`src/rtl/haze_pass_sequencer.sv`:
```
// Frame-level sequencer for the two-pass haze removal datapath: streams a frame
// into ALE, waits for the atmospheric light, then streams it again through TE/SRSC.
module haze_pass_sequencer #(
    parameter int IMG_WIDTH   = 512,
    parameter int IMG_HEIGHT  = 512,
    parameter int CNT_W       = 18,
    parameter bit CHECK_TLAST = 1'b0
) (
    input  logic       ACLK,
    input  logic       ARESETn,
    input  logic       enable,
    input  logic       S_AXIS_TVALID,
    input  logic       S_AXIS_TLAST,
    output logic       S_AXIS_TREADY,
    output logic       ale_start,
    output logic       ale_valid,
    input  logic       ale_done,
    output logic       te_valid,
    input  logic       pipe_ready,
    input  logic       out_valid,
    output logic       M_AXIS_TLAST,
    output logic [2:0] state,
    output logic       frame_done,
    output logic       err_tlast
);

    localparam int              PIXELS   = IMG_WIDTH * IMG_HEIGHT;
    localparam logic [CNT_W-1:0] LAST_IDX = CNT_W'(PIXELS - 1);

    typedef enum logic [2:0] {
        S_IDLE     = 3'd0,
        S_PASS1    = 3'd1,
        S_WAIT_ALE = 3'd2,
        S_PASS2    = 3'd3,
        S_DRAIN    = 3'd4,
        S_DONE     = 3'd5
    } state_t;

    state_t           state_q, state_d;
    logic [CNT_W-1:0] in_cnt_q, in_cnt_d;
    logic [CNT_W-1:0] out_cnt_q, out_cnt_d;
    logic             out_last_seen_q, out_last_seen_d;
    logic             err_q, err_d;
    logic             ale_start_q, ale_start_d;
    logic             acc, in_last, out_acc, out_last;

    always_comb begin
        state_d         = state_q;
        in_cnt_d        = in_cnt_q;
        out_cnt_d       = out_cnt_q;
        out_last_seen_d = out_last_seen_q;
        err_d           = err_q;
        ale_start_d     = 1'b0;
        S_AXIS_TREADY   = 1'b0;

        // Output beats are only meaningful while the second pass is in flight.
        out_acc  = out_valid & ((state_q == S_PASS2) | (state_q == S_DRAIN));
        out_last = out_acc & (out_cnt_q == LAST_IDX);
        if (out_acc) begin
            out_cnt_d = out_last ? '0 : out_cnt_q + 1'b1;
            if (out_last) out_last_seen_d = 1'b1;
        end

        case (state_q)
            S_IDLE: begin
                if (enable) begin
                    state_d         = S_PASS1;
                    ale_start_d     = 1'b1;
                    err_d           = 1'b0;
                    in_cnt_d        = '0;
                    out_cnt_d       = '0;
                    out_last_seen_d = 1'b0;
                end
            end
            S_PASS1:    S_AXIS_TREADY = enable;
            S_WAIT_ALE: if (ale_done) state_d = S_PASS2;
            S_PASS2:    S_AXIS_TREADY = enable & pipe_ready;
            S_DRAIN:    if (out_last) state_d = S_DONE;
            S_DONE:     state_d = S_IDLE;
            default:    state_d = S_IDLE;
        endcase

        acc     = S_AXIS_TVALID & S_AXIS_TREADY;
        in_last = (in_cnt_q == LAST_IDX);
        if (acc) begin
            in_cnt_d = in_last ? '0 : in_cnt_q + 1'b1;
            if (CHECK_TLAST && (S_AXIS_TLAST != in_last)) err_d = 1'b1;
            if (in_last) begin
                if (state_q == S_PASS1) state_d = S_WAIT_ALE;
                else state_d = (out_last_seen_q | out_last) ? S_DONE : S_DRAIN;
            end
        end

        ale_valid    = acc & (state_q == S_PASS1);
        te_valid     = acc & (state_q == S_PASS2);
        M_AXIS_TLAST = out_last;
    end

    always_ff @(posedge ACLK) begin
        if (!ARESETn) begin
            state_q         <= S_IDLE;
            in_cnt_q        <= '0;
            out_cnt_q       <= '0;
            out_last_seen_q <= 1'b0;
            err_q           <= 1'b0;
            ale_start_q     <= 1'b0;
        end else begin
            state_q         <= state_d;
            in_cnt_q        <= in_cnt_d;
            out_cnt_q       <= out_cnt_d;
            out_last_seen_q <= out_last_seen_d;
            err_q           <= err_d;
            ale_start_q     <= ale_start_d;
        end
    end

    assign state      = state_q;
    assign ale_start  = ale_start_q;
    assign err_tlast  = err_q;
    assign frame_done = (state_q == S_DONE);

endmodule
```
`config.mk`:
```
export PLATFORM = ihp-sg13g2
export DESIGN_NAME = haze_pass_sequencer
export DESIGN_NICKNAME = d
export VERILOG_FILES = /design/src/rtl/haze_pass_sequencer.sv
export SDC_FILE = /design/constraint.sdc
export NUM_CORES = 1
export LEC_CHECK = 0
export ABC_AREA = 1
export BUFFER_PORTS_ARGS = -buffer_cell sg13g2_buf_2
export CORE_UTILIZATION = 40
export CTS_BUF_LIST = sg13g2_buf_4
export CTS_CLUSTER_SIZE = 7
export DETAILED_ROUTE_END_ITERATION = 8
export PLACE_DENSITY = 0.72
export SYNTH_ARGS = -nofsm -noshare
export SYNTH_HDL_FRONTEND = slang
export SYNTH_SLANG_ARGS = --single-unit
```
`constraint.sdc`:
```
create_clock -name ACLK -period 2.44 [get_ports ACLK]
set_input_delay 0.61 -clock ACLK [delete_from_list [all_inputs] [get_ports ACLK]]
set_output_delay 0.61 -clock ACLK [all_outputs]
set_load 0.01 [all_outputs]
```
=== Yosys cells after proc, flatten, opt, wreduce, memory -nomap -nowiden ===
Cells that the tools add are included.

* $add $sub $neg: 2
* $mul: 0
* Divide/modulo/power cells: 0
* Order comparisons: 0
* Equal/unequal tests: 7
* Shift-type cells: 0
* Mux-type cells: 22
* Bitwise gates (word level): 8
* Reduce and logical (&&, ||, !) cells: 6

{| class="wikitable"
|+ Operator list
! cell !! number
|-
| $mux W18 || 8
|-
| $add A18 B1 Y18 const B || 2
|-
| $eq A18 B18 Y1 const B || 2
|-
| $mux W3 || 6
|-
| $pmux W3 S4 || 1
|-
| $and A1 B1 Y1 || 6
|-
| $eq A3 B2 Y1 const B || 2
|-
| $eq A3 B3 Y1 const B || 2
|-
| $mux W1 || 6
|-
| $reduce_and A2 Y1 || 2
|-
| $reduce_bool A2 Y1 || 2
|-
| $eq A3 B1 Y1 const B || 1
|-
| $logic_not A3 Y1 || 1
|-
| $or A1 B1 Y1 || 2
|-
| $pmux W1 S2 || 1
|-
| $reduce_or A2 Y1 || 1
|}

* Flip-flop bits (word level): 41
* Latch bits: 0
* Memory bits (writable): 0
* ROM bits: 0
* Input bits: 8
* Output and inout port bits: 10
* Word-level logic and storage cells: 50
* Memories: 0

=== Longest topological paths before layout ===
Gate-level depths: netlist of the first run.

* Depth in word-level cells: 9
* Gate-level depth with buffers: 20
* Depth with buffers taken out: 20

=== Least setup slack after synthesis of the first run ===
OpenSTA, ideal clock, no wires.

* Kind: input to output
* From: input port out_valid
* To: output port M_AXIS_TLAST
* Arrival time: 1.828 ns
* Path slack: 0.002 ns
* Stages on the path: 10
* Buffers on the path: 0
* Cell sequence: nand4_1 nor3_2 nand4_1 nor3_2 nand4_1 nor3_2 nand2_2 inv_2 nand2_2 inv_1

* Word-level cells in the longest chain between the ends: 2

{| class="wikitable"
|+ Ends and longest elaborated chain
! what !! RTL line !! text
|-
| start, declared || 20 || <nowiki>input logic out_valid,</nowiki>
|-
| $and A1 B1 Y1 || 57 || <nowiki>out_acc = out_valid & ((state_q == S_PASS2) | (state_q == S_DRAIN));</nowiki>
|-
| $and A1 B1 Y1 || 58 || <nowiki>out_last = out_acc & (out_cnt_q == LAST_IDX);</nowiki>
|-
| end, declared || 21 || <nowiki>output logic M_AXIS_TLAST,</nowiki>
|}

No other way between the ends.

=== Final worst setup path of the first run ===
Ends and elaborated chain as after synthesis.

==> results of run 1 <==
## per-layer routing
layer	part of all wire (%)	global-route usage (%)
Metal2	54	12.3
Metal3	41	7.72
Metal4	5.0	0.0538
Metal5	0.20	0
## state kept, by name, indices dropped and copies added, names as in the netlist
register	flops
in_cnt_q	18
out_cnt_q	18
state	3
ale_start	1
out_last_seen_q	1
## worst max-delay path: stages
cell and delay (ns):
buf_2 0.06, nand4_1 0.15, nor3_2 0.13, nand4_1 0.18, nor3_2 0.14, nand4_1 0.16, nor3_2 0.14, nand2_2 0.06
inv_2 0.04, nand2_2 0.05, inv_2 0.04, buf_8 0.07
## through the flow
stage               setup WS (ns)  hold slack (ns)
floorplan                 0.00168            0.280
detailed placement         0.0464            0.302
finish                    0.00472            0.311
CTS                       0.00114            0.315
global route               -0.191            0.334
global placement           0.0695            0.294
## power breakdown
part           internal (mW)  switching (mW)
Combinational         0.0116          0.0334
Sequential             0.910         0.00203
Clock                  0.144           0.157
## logic make-up (layout without fill, tap and decap cells)
group	count (synthesis)	after routing	share of synthesized area [%]
AND/OR/NAND/NOR	127	127	29.1
buffers and inverters	42	93	6.72
flip-flops	41	41	53.1
AO/OA/AOI/OAI	39	39	10.7
other	2	42	0.384
## cell usage after synthesis, types with 2 or more instances
library cell,n,area [sq um]
buf_1,5,36.3
nor3_2,3,49.0
nor2b_1,2,18.1
nor2_2,9,98.0
inv_1,34,185
nand2b_1,5,45.4
nand2_2,13,142
nor2_1,26,189
a221oi_1,7,102
nand2_1,40,290
nor3_1,21,191
dfrbpq_1,41,2010
nand4_1,4,43.5
a21oi_1,17,154
o21ai_1,12,109
nand3_1,4,36.3
## layout make-up
| class | instances | area [sq um] | area share [%] |
|---|---|---|---|
| clock inverter | 7 | 38.1 | 0.839 |
| timing repair buffer | 41 | 341 | 7.51 |
| inverter | 36 | 205 | 4.51 |
| multi-input combinational | 166 | 1510 | 33.2 |
| tie | 42 | 305 | 6.71 |
| sequential | 41 | 2010 | 44.3 |
| clock buffer | 9 | 131 | 2.88 |
## how the worst max path moves through the flow
stage                    from      endpoint  slack, ns
finish              out_valid  M_AXIS_TLAST      0.005
global route         state[1]  M_AXIS_TLAST      -0.19
CTS                  state[1]  M_AXIS_TLAST      0.001
detailed placement  out_valid  M_AXIS_TLAST       0.05
global placement    out_valid  M_AXIS_TLAST       0.07
floorplan           out_valid  M_AXIS_TLAST      0.002
## what timing repair did
action	CTS	global route
pin swaps	1	6
endpoints found under the setup margin	1	1
hold buffers	0	0
resized for setup	0	6
setup buffers	3	8
==> results.txt, run 1 <==
- Non-filler cells in the finished layout: around 340
- # Taps: 0
* Leading cell types in the layout, fill and taps excluded: tiehi, inv_1, nand2_1, dfrbpq_1
- Detail-routed via count per cell: 5.23
- Dividing the detail-routed wire length by the instance count gives 17.2 um.
- Static timing analysis puts the maximum clock frequency at 0.411 GHz.
- Core region area: around 9000 sq um
* Synthesis-to-layout area growth: 20.1%
- Root cell of the clock tree: buf_4
- For this design the ratio of total power to cell area is 277 nW/um^2.
- The first global-routing pass estimated ~9500 um of wire.
- Maximum VDD drop: 4.02 mV
- In this run the critical register-to-register path is captured at state[0].
- Worst rel slew slack: 92.2%
- Worst Max-Slew Pin Slew: 0.196 ns
* Width of the die: 132 um
- Mean instance size in the synthesized netlist: 15.1 sq um
* Metal3 wirelength from detailed routing: around 2400 um
- Remaining antenna violation count: 0
- Maximum number of pins on one net before global-route repair: 9
- Die span in y: ~130 um
- The critical path is of the in2out type.
- Number of antenna violations at the first check in global routing: 0
- The floorplan step defined a die boundary enclosing 17500 sq um.
* Routability Congestion: 0.438
- Clock-pin slew of the registers on the worst-case setup and hold paths: 0.04 ns
* Count of yosys warnings during synthesis: 1
- Counting flops and latches in the post-synthesis netlist gives 41.
- Cells with a size suffix above 1 make up 17.0% of the layout.
- Period minus WS final: around 2.4 ns
- Cells fill 49.6% of the core in the end.
* Main synth FF type: dfrbpq_1
- Worst clock skew on the final layout: 0.00644 ns
- Sequential cells were found to cover 53.1% of the synthesized design area.
* Number of search-and-repair iterations in the first detailed-routing pass: 4
- After the last flow step, the layout net total stands at between 300 and 400.
* Cell area after placement: 4270 sq um
- The count of endpoints failing hold in the final timing report came to 0.
- In the detailed route, the total length drawn on Metal4 is 295 um.
* Ports: 18
* Outcome: finished clean
- H-tree levels: 3
* Number of fill cells in the layout: approximately 550
- CTS sink cnt: 41
* Number of buffer cells added on primary ports: 15
- Number of design-rule violations left by the first detailed-router iteration: 118
- Commonest non-fill, non-tap cell in the layout: tiehi
* Skew-Pair Late Insertion Delay: 0.23 ns
* Final Power: between 1 and 1.5 mW
- Post-Synthesis Cell Area: 3780 sq um
- Including well taps, the total number of placed cells is between 300 and 400.
- Data arrival time of the critical path: 1.83 ns
* Static leakage: 301 nW
- Buffers inserted during clock tree synthesis total 9.
- Dividing the final minimum period by the clock period gives 99.8%.
* CTS tree: built
- Capture endpoint of the worst hold path: out_cnt_q[8]
* Source of the worst hold timing path: out_cnt_q[8]
* Setup Total Neg Slack: 0 ns
* Metal2 layer wirelength in the final routing: around 3200 um
* Final Slew Violations: 0
- Pins over their fanout limit: 0
- Setup slack of the most critical reg-to-reg path: 0.35 ns
- Startpoint kind of the worst setup timing path: input pin
- Clock tree buffer depth: 2
- Worst Path Max Fanout: 3
- The startpoint identified for the worst register-to-register timing path is in_cnt_q[0].
* Worst reg2reg path depth: 20
- Setup repair after global routing could not meet its margin everywhere.
- In the routed design, unresolved DRC markers number 0.
- Category of the worst setup path capture point: primary output
- Data on the critical path is required at its endpoint by 1.83 ns.
* Worst Hold Path Cells: 2
* Remaining global-route overflow: 0
- Detailed placement finished with a half-perimeter wire length of roughly 4500 um.
- Overall global routing resource usage: 4.88%
* Gate count after technology mapping: 251
* Total routed wirelength: slightly below 6000 um
- Setup violations, final: 0
- The number of antenna diodes in the final layout is 0.
- After routing the design area is between 4000 and 5000 sq um.
- The worst hold path belongs to the class reg2reg.
- For this configuration, the core starts out at a cell density of between 40% and 50%.
- Counting distinct cell types in the post-synthesis netlist gives 24.
* Max-cap violation count: 0
- Cell row count: 25
- Detailed routing inserted a total of approximately 1800 vias.
* Number of global-route vias before repair: roughly 1700
(Power assumes the default switching activity.)
==> run 2: changes to the inputs <==
- BUFFER_PORTS_ARGS: -buffer_cell sg13g2_buf_2 -> -buffer_cell sg13g2_buf_1
==> run 2 against run 1 <==
Net effect:
- the flow now finishes with violations (setup timing)
- utilization shrank 0.30 points
- worst hold slack lost 0.00090 ns
- clock skew shrank 0.0016 ns
- critical path type is now reg2out
- critical endpoint unchanged
- sequential cell count is the same
- die area is the same
- largest cell class unchanged
- sequential share of layout area grew 0.27 points
- first-iteration DRC count shrank 28%
- clock power is essentially flat
==> results.txt, run 2 (synthesis gave the netlist of run 1 again) <==
- The number of max-fanout violations in the final report came to 0 (unchanged).
* Fin worst setup slack: -0.00273 ns (was 0.00472 ns)
- Remaining antenna violation count: 0 (unchanged)
- The sum of routed wire segments on Metal2 was 3080 um (was 3190 um).
* Worst rel slew slack: 88.6% (was 92.2%)
- Number of design-rule violations left by the first detailed-router iteration: 85 (was 118)
* Max-cap violation count: 0 (unchanged)
- Routability Congestion: 0.437 (was 0.438)
* Number of search-and-repair iterations in the first detailed-routing pass: 4 (unchanged)
- Category of the worst setup path capture point: primary output (unchanged)
- Width of the die: 132 um (unchanged)
- Worst Hold Slack: 0.310 ns (was 0.311 ns)
* Number of buffer cells added on primary ports: 15 (unchanged)
* Final Slew Violations: 0 (unchanged)
- The clock tree from TritonCTS is built (unchanged).
- The number of nets at the end of the flow was 345 (unchanged).
* Number of antenna violations at the first check in global routing: 0 (unchanged)
- The slew of the pin with the lowest slew margin came to 0.286 ns (was 0.196 ns).
- Ports: 18 (unchanged)
- The final total power came to 1.26 mW (about the same).
* Number of global-route vias before repair: 1738 (was 1740)
- The clock buffer count from CTS came to 9 (unchanged).
- Global-route wire length before repair: 9390 um (was 9550 um)
* Violated checks: setup timing
- Starting utilization of the core area: 41.3% (unchanged)
- Areal power density over the cells: 278 nW/um^2 (was 277 nW/um^2)
- Type of the worst min-delay path: reg2reg (unchanged)
- Number of diodes: 0 (unchanged)
- Synthesis-to-layout area growth: 19.4% (was 20.1%)
- Type of the setup path with the least slack: reg2out (was in2out)
- Commonest non-fill, non-tap cell in the layout: tiehi (unchanged)
* Setup WS pre-CTS: 0.0486 ns (was 0.0464 ns)
* Upper clock frequency limit: 0.409 GHz (was 0.411 GHz)
* Detail-routed via count per cell: 5.05 (was 5.23)
* H-tree levels: 3 (unchanged)
- The largest net degree at the start of global routing is 9 (unchanged).
* Setup violations, final: 1 (was 0)
- The overall via count from detail_route came to 1728 (was 1788).
- Static leakage: 303 nW (was 301 nW)
- Die outline area: 17500 sq um (unchanged)
- The largest vdd supply drop is 2.93 mV (was 4.02 mV).
* Leading cell types in the layout, fill and taps excluded: tiehi, inv_1, nand2_1, buf_1, dfrbpq_1 (was tiehi, inv_1, nand2_1, dfrbpq_1)
- Remaining global-route overflow: 0 (unchanged)
- Layout Cell Area excl Fill: 4510 sq um (was 4540 sq um)
* Clock-pin slew of the registers on the worst-case setup and hold paths: 0.05 ns (was 0.04 ns)
- The layout cell share with drive strength beyond 1 is 12.6% (was 17.0%).
- Core Util, Final: 49.3% (was 49.6%)
- Unrepaired setup endpoints after global routing: yes (unchanged)
* Startpoint kind of the worst setup timing path: flop (was input pin)
- Worst clock skew on the final layout: 0.00482 ns (was 0.00644 ns)
* Endpoint required time on the critical path: 1.83 ns (about the same)
* Wire per inst: 17.0 um (was 17.2 um)
- The placement-stage cell area was 4230 sq um (was 4270 sq um).
- The quantity of hold-fixing buffers added after cts is 0 (unchanged).
* Routed length on Metal4: 360 um (was 295 um)
- Cell row count: 25 (unchanged)
- Total routed wirelength: 5830 um (was 5890 um)
- The DRC violations left is 0 (unchanged).
* CTS sink cnt: 41 (unchanged)
* Root cell of the clock tree: buf_4 (unchanged)
- The HPWL after detailed placement is 4360 um (was 4460 um).
- Die span in y: 132 um (unchanged)
- The post-route minimum period is 2.44 ns (about the same).
- Clock tree buffer depth: 2 (unchanged)
- The critical-path maximum fanout came to 3 (unchanged).
- Outcome: finished with violations (was finished clean).
- The routed length on Metal3 is 2370 um (was 2390 um).
- The latest clock arrival within the worst-skew pair is 0.23 ns (about the same).
- The data arrival time of the critical path was 1.83 ns (about the same).
- The area of the placeable core came to 9160 sq um (unchanged).
* # Taps: 0 (unchanged)
- Share of the clock period used by the worst path after layout: 100% (was 99.8%)
- The count of endpoints failing hold in the final timing report came to 0 (unchanged).
- The combined global-route utilization of all metal layers was 4.81% (was 4.88%).
-- run 2: where the power goes --
group / switching (mW) / internal (mW) / total [mW]
sequential: 0.00187 / 0.910 / 0.912
combinational: 0.0332 / 0.00962 / 0.0428
clock: 0.157 / 0.144 / 0.302
-- run 2: area by class of cell --
cell class | count | area, sq um
flip-flops and latches | 41 | 2010
clock buffers | 9 | 131
multi-input cells | 166 | 1510
tie cells | 42 | 305
clock inverters | 7 | 38.1
inverters | 36 | 205
repair buffers | 41 | 314
fillers | 541 | 4650
-- run 2: metrics by stage --
step	TNS (ns)	cells
global placement	0	314
finish	-0.00273	342
floorplan	0	291
detailed placement	0	314
global route	-0.193	342
CTS	0	331
-- run 2: worst paths after layout --
| path | slack [ns] | startpoint | endpoint | cells past startpoint |
|---|---|---|---|---|
| hold reg to reg | 0.31 | out_cnt_q[14] | out_cnt_q[14] | 2 |
| hold / removal | 0.31 | out_cnt_q[14] | out_cnt_q[14] | 2 |
| setup reg to reg | 0.28 | in_cnt_q[0] | state[0] | 20 |
| setup / recovery | -0.003 | state[2] | M_AXIS_TLAST | 14 |
-- run 2: metal layers --
metal | global-route usage, % | vias to the layer above | part of all wire (%)
Metal5 | 0 | - | 0.34
Metal4 | 0.511 | 2 | 6.2
Metal3 | 7.37 | 34 | 41
Metal2 | 12.0 | 707 | 53
Metal1 | - | 985 | -
-- run 2: critical path, cell delays in order (launching register included) --
cell and delay, ns:
dfrbpq_2 0.21, buf_1 0.11, nand2_2 0.07, nand2_2 0.05
nand4_1 0.14, nor3_2 0.13, nand4_1 0.17, nor3_2 0.14
nand4_1 0.16, nor3_2 0.15, nand2_2 0.06, inv_2 0.04
nand2_2 0.06, inv_2 0.05, buf_8 0.07
-- run 2: repair_timing --
| item | CTS | global route |
|---|---|---|
| resized for setup | 0 | 7 |
| pin swaps | 1 | 8 |
| setup buffers | 1 | 11 |
| setup endpoints to repair | 1 | 1 |
| endpoints found under the hold margin | 0 | 0 |
